===== config.mk =====
export PLATFORM = asap7
export DESIGN_NAME = hwrandom_port_scheduler
export DESIGN_NICKNAME = d
export VERILOG_FILES = /design/src/rtl/hwrandom_port_scheduler.sv
export SDC_FILE = /design/constraint.sdc
export NUM_CORES = 1
export LEC_CHECK = 0
export ABC_AREA = 0
export ABC_CLOCK_PERIOD_IN_PS = 310
export BUFFER_PORTS_ARGS = -buffer_cell BUFx2_ASAP7_75t_R
export CORE_UTILIZATION = 55
export CORNER = BC
export DETAILED_ROUTE_END_ITERATION = 8
export GPL_TIMING_DRIVEN = 0
export PLACE_DENSITY_LB_ADDON = 0.25
export SLEW_MARGIN = 10
export SYNTH_ARGS = -nofsm -noshare
export SYNTH_HDL_FRONTEND = slang
export SYNTH_SLANG_ARGS = --single-unit

===== constraint.sdc =====
# times in ps, capacitances in fF
create_clock -name clk -period 310 [get_ports clk]
set_input_delay 0 -clock clk [delete_from_list [all_inputs] [get_ports clk]]
set_output_delay 0 -clock clk [all_outputs]
set_load 5 [all_outputs]

===== src/rtl/hwrandom_port_scheduler.sv =====
// hwrandom_port_scheduler
// Buffers random bytes in a small FIFO and hands them out round-robin to the
// UART transmitters that are both enabled and idle. Entropy is never stalled:
// bytes arriving on a full FIFO are dropped and counted.
module hwrandom_port_scheduler #(
  parameter int NUM_PORTS  = 4,
  parameter int FIFO_DEPTH = 8
) (
  input  logic                          clk,
  input  logic                          reset,
  input  logic [7:0]                    in_byte,
  input  logic                          in_valid,
  input  logic [NUM_PORTS-1:0]          port_enable,
  input  logic [NUM_PORTS-1:0]          tx_ready,
  output logic [NUM_PORTS-1:0]          tx_start,
  output logic [7:0]                    tx_byte,
  output logic [$clog2(FIFO_DEPTH):0]   fifo_count,
  output logic [15:0]                   drop_count
);

  localparam int PW = $clog2(FIFO_DEPTH);
  localparam int GW = (NUM_PORTS > 1) ? $clog2(NUM_PORTS) : 1;
  localparam logic [PW:0]   DEPTH     = (PW+1)'(FIFO_DEPTH);
  localparam logic [GW-1:0] LAST_PORT = GW'(NUM_PORTS - 1);

  localparam logic [1:0] S_IDLE  = 2'd0;
  localparam logic [1:0] S_ISSUE = 2'd1;
  localparam logic [1:0] S_GAP   = 2'd2;

  logic [7:0]           mem [FIFO_DEPTH];
  logic [PW-1:0]        wr_ptr;
  logic [PW-1:0]        rd_ptr;
  logic [1:0]           state;
  logic [GW-1:0]        last_grant;

  logic                 fifo_full;
  logic                 push;
  logic                 drop;
  logic                 pop;
  logic [NUM_PORTS-1:0] elig;
  logic [GW-1:0]        grant_idx;
  logic [GW-1:0]        cand;
  logic                 grant_found;
  logic [NUM_PORTS-1:0] grant_oh;

  assign fifo_full = (fifo_count == DEPTH);
  assign push      = in_valid & ~fifo_full;
  assign drop      = in_valid & fifo_full;
  assign elig      = tx_ready & port_enable;
  assign pop       = (state == S_IDLE) && (fifo_count != '0) && grant_found;

  // Round-robin search starting one past the last granted port.
  always_comb begin
    grant_idx   = '0;
    grant_found = 1'b0;
    cand        = '0;
    for (int unsigned i = 1; i <= NUM_PORTS; i++) begin
      cand = GW'((32'(last_grant) + i) % NUM_PORTS);
      if (!grant_found && elig[cand]) begin
        grant_found = 1'b1;
        grant_idx   = cand;
      end
    end
  end

  // One-hot form of the winning port.
  always_comb begin
    grant_oh            = '0;
    grant_oh[grant_idx] = 1'b1;
  end

  // FIFO storage; contents need no reset since pointers define validity.
  always_ff @(posedge clk) begin
    if (push) mem[wr_ptr] <= in_byte;
  end

  // FIFO pointers, occupancy and saturating drop counter.
  always_ff @(posedge clk or negedge reset) begin
    if (!reset) begin
      wr_ptr     <= '0;
      rd_ptr     <= '0;
      fifo_count <= '0;
      drop_count <= '0;
    end else begin
      if (push) wr_ptr <= wr_ptr + 1'b1;
      if (pop)  rd_ptr <= rd_ptr + 1'b1;
      case ({push, pop})
        2'b10:   fifo_count <= fifo_count + 1'b1;
        2'b01:   fifo_count <= fifo_count - 1'b1;
        default: ;
      endcase
      if (drop && (drop_count != '1)) drop_count <= drop_count + 1'b1;
    end
  end

  // Grant FSM: IDLE picks a port and pops, ISSUE pulses, GAP lets tx_ready fall.
  // tx_start is loaded on the IDLE->ISSUE edge so the pulse is registered yet
  // still lines up exactly with the ISSUE cycle.
  always_ff @(posedge clk or negedge reset) begin
    if (!reset) begin
      state      <= S_IDLE;
      last_grant <= LAST_PORT;
      tx_start   <= '0;
      tx_byte    <= '0;
    end else begin
      tx_start <= '0;
      case (state)
        S_IDLE: begin
          if (pop) begin
            tx_byte    <= mem[rd_ptr];
            last_grant <= grant_idx;
            tx_start   <= grant_oh;
            state      <= S_ISSUE;
          end
        end
        S_ISSUE: state <= S_GAP;
        S_GAP:   state <= S_IDLE;
        default: state <= S_IDLE;
      endcase
    end
  end

endmodule


Word-level counts from Yosys, hierarchy flattened
Memory sizes are Yosys's and may differ from the RTL's. A register that Yosys moved wholly into a read port is not among the register bits. Cells that the tools add are included.

Memories: 1. Register bits after elaboration: 34. Memory bits (writable): 64. Input bits: 19.

Memories: mem (words 8, bits a word 8, rd ports 1, clocked after Yosys merged registers in 1, write ports 1, line 30) `logic [7:0] mem [FIFO_DEPTH];`.

Multiplexer cells: 25. Equal/unequal tests: 6. Reduce and logical (&&, ||, !) cells: 15. Magnitude comparators: 6. Add/sub/neg operators: 9. Bitwise gates (word level): 4.

Operators by type and width (count): 16-bit by 1-bit adder with 16-bit output, second input constant (1); 16-bit != test, second input constant (1); 2-bit by 3-bit less-than comparator with 1-bit output, second input constant (5); 1-bit 2-to-1 mux (11); 2-bit 2-to-1 mux (5); 1-bit binary-select mux with 2-bit select (4); 4-bit 2-to-1 mux (2); 4-bit one-hot mux with 2 select lines (1); 1-bit logical AND (7); 3-bit by 1-bit adder with 3-bit output, second input constant (2); 2-bit by 1-bit adder with 2-bit output, second input constant (2); 2-bit adder, second input constant (2); 4-bit by 1-bit adder with 4-bit output, second input constant (1); 4-bit AND (1); 2-bit by 1-bit == test with 1-bit output, second input constant (2); 4-bit == test, second input constant (1); 1-bit logical NOT (4); 2-bit one-hot mux with 2 select lines (1); 4-bit nonzero test (1); 4-bit by 1-bit subtractor with 4-bit output, second input constant (1); 1-bit AND (2); 1-bit demux with 2-bit select (1); 2-bit == test, second input constant (1); 2-bit by 1-bit greater-or-equal comparator with 1-bit output, second input constant (1); 5 further kinds (5).

Logic depth before layout (Yosys ltp)
Gate-level depths: netlist of run 1.

Depth in word-level cells: 19. Mapped depth: 9.

Least setup slack after synthesis of run 1
Ideal clock, no wire load.

Path type: flip-flop to flip-flop. From: reg fifo_count[1]. To: reg fifo_count[2]. Buffers on the path: 1. Data arrival time: 209.4 ps. Slack: 84.9 ps. Cell stages (with the launch flop): 10. Data required time: 294.4 ps. Cells stage by stage: DFFASRHQNx1 -> AND3x1 -> AO221x1 -> BUFx3 -> INVx3 -> AND2x4 -> FAx1 -> OR3x1 -> OA21x2 -> XNOR2x1.

Word-level cells in the longest chain between the ends: 5. Elaborated cells between the ends (all ways): 12. Classes of those cells: add/sub (2); eq/ne (3); mux (1); bitwise (2); reduce/logical (4).

Ends and longest elaborated chain: from (decl) (line 17) `output logic [$clog2(FIFO_DEPTH):0] fifo_count,`; from (signal assigned) (line 88) `2'b10: fifo_count <= fifo_count + 1'b1;`; from (signal assigned) (line 89) `2'b01: fifo_count <= fifo_count - 1'b1;`; 4-bit == test / 4-bit nonzero test (equally long branches) (line 46, 50); 1-bit NOT / 1-bit logical AND (equally long branches) (line 47, 50); 1-bit AND / 1-bit logical AND (equally long branches) (line 47, 50); 2-bit by 1-bit == test with 1-bit output / 2-bit == test (equally long branches) (line 87) `case ({push, pop})`; 4-bit one-hot mux with 2 select lines / 2-bit nonzero test (equally long branches).

Several ways; a longest one is shown, not always the timed one. A chain may end at the register's enable or synchronous reset.

Final worst setup path of run 1
Ends and elaborated chain as after synthesis.

==> impl_metrics.tcl, run 1 <==
set metrics [dict create \
    layout-drive-gt1-share_pct 38.8 \
    antenna_left 0 \
    run_status "finished clean" \
    max-slew-margin-rel_pct 60.1 \
    cts-root-to-sink-buffers 2 \
    numCtsBuffers 9 \
    grt.m3_usage_pct 20.8 \
    worst_slew_pin_slew_ps 128 \
    postSynthRegisterBits 106 \
    critPathRequiredTime_ps 349 \
    layout-area-overhead-vs-synth_pct 18.5 \
    synth.largest_area_cell "DFFHQNx1_ASAP7_75t_R" \
    post-synth-top-area-fraction_pct 25.5 \
    timing.hold.worst.class "input pin to register" \
    global_route.usage.m4_pct 2.23 \
    antenna_cells 0 \
    p_sw_uw 986 \
    master_cell_of_the_clock_root_buffer "BUFx4_ASAP7_75t_R" \
    grt_util_all_layers_pct 10.1 \
    yosys-top-cells-area "DFFHQNx1_ASAP7_75t_R 26%, DFFASRHQNx1_ASAP7_75t_R 22%, NAND2x1_ASAP7_75t_R 8.4%" \
    fp.dieArea_um2 183 \
    power_per_cell_area_nw_per_um2 30500 \
    setup_tns_ps 0 \
    floorplan.core_area_um2 130 \
    later_pin_clock_latency_in_the_skew_report_ps 50 \
    slew_viol_final 0 \
    first_global_vias 4736 \
    report.final.setup_viol 0 \
    postSynthAreaPerCell_um2 0.139 \
    worst_setup_path_start_kind "register" \
    chipWidth_um 13.5 \
    ys_dominant_reg_cell "DFFHQNx1_ASAP7_75t_R" \
    drt-total-wl_um 1440 \
    grt_pass1_wl_um 2310 \
    postCtsSetupBuffers 0 \
    dr.first_iter.drc_count 85 \
    crit_path_end_kind "register" \
    placementRows 42 \
    standby_leakage_power_uw 0.0486 \
    finalHoldViolations 0 \
    synthesized_instance_count 527 \
    clk_pin_slew_worst_paths_ps 23 \
    drc 0 \
    power_frac_comb_pct 48.6 \
    drv.max_cap_violation_count 0 \
    cts-hold-fix-buffers 57 \
    die_h_um 13.5 \
    place_hpwl_um 985 \
    share_seq_of_total_power_pct 41.3 \
    final_period_minus_worst_setup_slack_ps 243 \
    nNetsFinal 706 \
    timing.final.crit_share_pct 78.4 \
    fmax_ghz 4.12 \
    htreeDepth 3 \
    routedWlPerCell_um 1.85 \
    p_sw_share_pct 37.4 \
    crit_fanout 8 \
    numPortBuffers 50 \
    critical_path_class "register to register" \
    cts_tree "built" \
    netlist-cell-type-count 39 \
    power.ir.vdd_worst_v 0.00944 \
    grt.overflow.total 0 \
    detail_route.first_pass.iterations 3 \
    globalRoutem2Util_pct 23.2 \
    top_level_ports 51 \
    grt_max_degree 41 \
    dpl.cell_count 702 \
    rsz0062_at_grt "no" \
    synthArstFlopShare_pct 39.6 \
    clkPwrFrac_pct 10.0 \
    internal_power_uw 1650 \
    final_non_filler_cells 775 \
    critical_path_arrival_ps 282 \
    syn_area_um2 73.1 \
    floorplan.initialDensity_pct 56.3 \
    grt_most_used_layer "M2" \
    gp_congestion 0.583 \
    via_per_inst 6.70 \
    p_total_uw 2640 \
    routed_via_count 5192 \
    synth-seq-area-share_pct 47.3 \
    number_of_gates_resized_after_cts 0 \
    clock-skew-final_ps 3.88 \
    synth-warning-count 1 \
    clock_sink_count 106 \
]
[path summary, 6_finish.rpt]
kind,from,endpoint,slack [ps],cells past startpoint
worst max-delay path,fifo_count[1],fifo_count[2],67,9
worst min-delay path,port_enable[0],tx_start[1],5,6
worst max register to register,fifo_count[1],fifo_count[2],67,9
worst min register to register,mem[3][1],mem[3][1],45,2
max in group asynchronous,reset,tx_start[3],242,7
min in group asynchronous,reset,last_grant[0],11,7
[registers in the layout (all words and copies together) (netlist names)]
register	cells
state	2
drop_count	16
wr_ptr	3
fifo_count	4
last_grant	2
tx_byte	8
rd_ptr	3
tx_start	4
mem	64
[cell usage after synthesis (all sizes together), types with 12 or more instances]
| cell | n |
|---|---|
| OA21 | 43 |
| XNOR2 | 19 |
| NOR2 | 42 |
| BUF | 28 |
| OA211 | 33 |
| DFFHQN | 64 |
| OR3 | 12 |
| NAND2 | 70 |
| INV | 74 |
| AO21 | 35 |
| DFFASRHQN | 42 |
[cell families (layout without fill, tap and decap cells)]
family	Yosys count	in the layout	synth area share [%]
DFF	106	106	47.3
AOI/OAI and AO/OA	128	128	18.6
buffers and inverters	102	225	8.04
adders and majority gates	1	1	0.279
and+or+nand+nor	170	170	21.5
xor gates and xnor gates	19	19	4.23
other	1	42	0.0599
[cell type report]
cell class	instances	area (µm²)
Multi-Input combinational cell	318	32.6
Inverter	74	3.28
Sequential cell	106	34.6
Clock buffer	10	0.991
Fill cell	673	43.2
Timing Repair Buffer	107	7.80
Tie cell	42	1.84
Buffer	28	2.60
Clock inverter	6	0.496
Tap cell	84	2.45
[layout by cell type (no fill, tap or decap), types with 13 or more instances in the layout]
cell,n
AO21x1_ASAP7_75t_R,34
OA211x2_ASAP7_75t_R,33
DFFHQNx1_ASAP7_75t_R,64
OA21x2_ASAP7_75t_R,43
NOR2x1_ASAP7_75t_R,42
NAND2x1_ASAP7_75t_R,70
INVx1_ASAP7_75t_R,72
BUFx3_ASAP7_75t_R,13
BUFx2_ASAP7_75t_R,118
DFFASRHQNx1_ASAP7_75t_R,42
TIEHIx1_ASAP7_75t_R,42
XNOR2x2_ASAP7_75t_R,16
[stage by stage]
stage	setup slack [ps]	hold WS (ps)	util [%]	cell area (µm²)
2_1_floorplan	84.9	-25.8	-	74.9
3_3_place_gp	73.2	27.5	62.4	80.9
3_5_place_dp	72.1	27.5	62.4	80.9
4_1_cts	69.3	2.55	66.7	86.6
5_1_grt	61.5	4.96	66.7	86.6
6_report	67.0	4.60	66.7	86.6
[per-layer routing]
layer / wire [µm] / vias to the layer above / share of wire, %
M1: - / 2001 / -
M2: 537 / 2832 / 37
M3: 725 / 327 / 50
M4: 145 / 32 / 10
M5: 28 / 0 / 1.9
M6: 0 / 0 / 0
M7: 0 / - / 0
[power by group through the flow]
stage	combinational, µW	sequential (µW)	clock (µW)
3_5_place_dp	1230	1110	0
5_1_grt	1330	1110	281
6_report	1280	1090	265
3_3_place_gp	1220	1110	0
2_1_floorplan	1060	1090	0
4_1_cts	1280	1090	266
[critical path, stage by stage (launching register included)]
cell	delay, ps
DFFASRHQNx1_ASAP7_75t_R	56
AND3x1_ASAP7_75t_R	30
AO221x1_ASAP7_75t_R	24
BUFx3_ASAP7_75t_R	19
INVx3_ASAP7_75t_R	13
AND2x4_ASAP7_75t_R	19
FAx1_ASAP7_75t_R	21
OR3x1_ASAP7_75t_R	16
OA21x2_ASAP7_75t_R	17
XNOR2x1_ASAP7_75t_R	15
Note: power is estimated with default switching activity, not from simulation.
==> inputs of run 2 (changes only) <==
Settings changed: ABC_CLOCK_PERIOD_IN_PS 310 to 210, CORE_UTILIZATION 55 to 54.
Clock period 310 ps to 210 ps, I/O delays scaled along.
==> impl_metrics.tcl, run 2 (synthesis gave the netlist of run 1 again) <==
set metrics [dict create \
    run_status "complete, but fails checks" \
    place_hpwl_um 986 \
    master_cell_of_the_clock_root_buffer "BUFx4_ASAP7_75t_R" \
    slew_viol_final 0 \
    die_h_um 13.6 \
    clock_sink_count 106 \
    grt_max_degree 41 \
    path_depth_of_the_worst_reg2reg_path 9 \
    critical_path.top_delay_family "simple AND/OR/NAND/NOR gates" \
    dpl-instance-area_um2 81.0 \
    report.final.setup_viol 1 \
    critPathRequiredTime_ps 247 \
    p_total_uw 4070 \
    antenna_left 0 \
    worst_setup_path_start_kind "register" \
    finish.instance_area_um2 88.1 \
    floorplan.core_area_um2 131 \
    cp_cell_sequence "AND3x4 -> AO221x1 -> BUFx6f -> INVx6 -> AND2x4 -> FAx1 -> OR3x1 -> OA21x2 -> XNOR2x1" \
    max-slew-margin-rel_pct 58.2 \
    htreeDepth 3 \
    grt_util_all_layers_pct 9.95 \
    floorplan.initialDensity_pct 55.8 \
    final_common_cell "BUFx2_ASAP7_75t_R" \
    max_stage_delay_cell_worst_path "DFFASRHQNx1_ASAP7_75t_R" \
    later_pin_clock_latency_in_the_skew_report_ps 51 \
    top_level_ports 51 \
    detail_route.first_pass.iterations 4 \
    max_flop_register "mem" \
    drt-total-wl_um 1450 \
    dpl.cell_count 702 \
    power.ir.vdd_worst_v 0.0150 \
    standby_leakage_power_uw 0.0503 \
    critical_path_class "register to register" \
    reg.largest.list "mem x64, drop_count x16, tx_byte x8" \
    violations "setup timing" \
    layout-area-overhead-vs-synth_pct 20.6 \
    final_non_filler_cells 778 \
    finalHoldViolations 0 \
    timing.critical_path.slowest_cell_delay_ps 48 \
    crit_fanout 3 \
    clock-skew-final_ps 3.75 \
    chipWidth_um 13.6 \
    numCtsBuffers 9 \
    power_per_cell_area_nw_per_um2 46200 \
    clk_pin_slew_worst_paths_ps 23 \
    drc 0 \
    worst_hold_path.num_cells 5 \
    placementRows 42 \
    cp_num_cells 9 \
    layout_common_cells "113 x BUFx2_ASAP7_75t_R, 72 x INVx1_ASAP7_75t_R, 70 x NAND2x1_ASAP7_75t_R, 64 x DFFHQNx1_ASAP7_75t_R, 43 x OA21x2_ASAP7_75t_R" \
    antenna_cells 0 \
    first_global_vias 4603 \
    cts-root-to-sink-buffers 2 \
    worst_slew_pin_slew_ps 134 \
    final_period_minus_worst_setup_slack_ps 210 \
    routed_via_count 5169 \
    via_per_inst 6.64 \
    critical_path_arrival_ps 247 \
    grt.overflow.total 0 \
    layout-drive-gt1-share_pct 39.3 \
    grt_pass1_wl_um 2280 \
    dr.first_iter.drc_count 82 \
    numPortBuffers 50 \
    postLayoutSetupSlackWorst_ps -0.106 \
    routedWlPerCell_um 1.87 \
    finalCoreUtilization_pct 67.2 \
    crit_path_end_kind "register" \
    rsz0062_at_grt "yes" \
    fp.dieArea_um2 186 \
    timing.final.crit_share_pct 100 \
    nNetsFinal 709 \
    fmax_ghz 4.76 \
    cts_tree "built" \
    timing.hold.worst.class "input pin to register" \
    drv.max_cap_violation_count 0 \
    worstPathBufferInverterCount 2 \
    setup_tns_ps -0.106 \
    gp_congestion 0.563 \
    largest_reg_flops 64 \
]
-- run 2: changes by cell type in the layout (fill, tap and decap cells not counted), sizes merged --
cell  previous run  this run
BUF            145       151
INV             80        77
-- run 2: layout make-up --
| class | instances | area (µm²) |
|---|---|---|
| fill | 655 | 43.0 |
| buffer | 27 | 2.60 |
| sequential | 106 | 34.6 |
| clock inverter | 3 | 0.277 |
| timing repair buffer | 111 | 8.22 |
| tie | 42 | 1.84 |
| clock buffer | 13 | 2.10 |
| inverter | 74 | 3.32 |
| multi-input combinational | 318 | 32.7 |
| tap | 84 | 2.45 |
-- run 2: final timing paths --
path	start	end	slack, ps
max in group asynchronous	reset	tx_byte[0]	139
min in group asynchronous	reset	last_grant[1]	12
min reg2reg	last_grant[1]	last_grant[1]	45
max	fifo_count[1]	fifo_count[2]	-0.1
min	port_enable[1]	tx_start[1]	5
max reg2reg	fifo_count[1]	fifo_count[2]	-0.1
-- run 2: through the flow --
stage	hold slack, ps	worst slack (ps)
after floorplan	-25.8	-13.6
after global placement	27.7	-25.0
after detailed placement	27.8	-25.0
after CTS	0.592	-2.73
after global routing	3.27	-5.09
final	5.09	-0.106
-- run 2: worst register-to-register path: cells and delay by family, from the launching register on --
family                   cells  stage delay [ps]
buffers and inverters        2               22
flip-flops                   1               48
adder cells (fa/ha/maj)      1               17
AND/OR/NAND/NOR              3               64
XOR/XNOR                     1                8
AO/OA/AOI/OAI                2               39
-- run 2: layer usage --
metal	vias to the layer above	global-route usage, %	wire (µm)
M1	2009	-	-
M2	2791	22.6	520
M3	338	20.5	726
M4	31	3.35	173
M5	0	2.15	31
M6	0	0	0
M7	-	0	0
-- run 2: what timing repair did --
action | CTS | global route
endpoints found under the setup margin | 6 | 5
resized for setup | 4 | 3
hold buffers | 52 | 0
setup buffers | 6 | 3
hold endpoints to repair | 117 | 0
pin swaps | 2 | 2
-- run 2: power by group --
group          internal (µW)  total (µW)  switching, µW
combinational           1000        1930            927
clock                    278         541            263
sequential              1340        1600            266
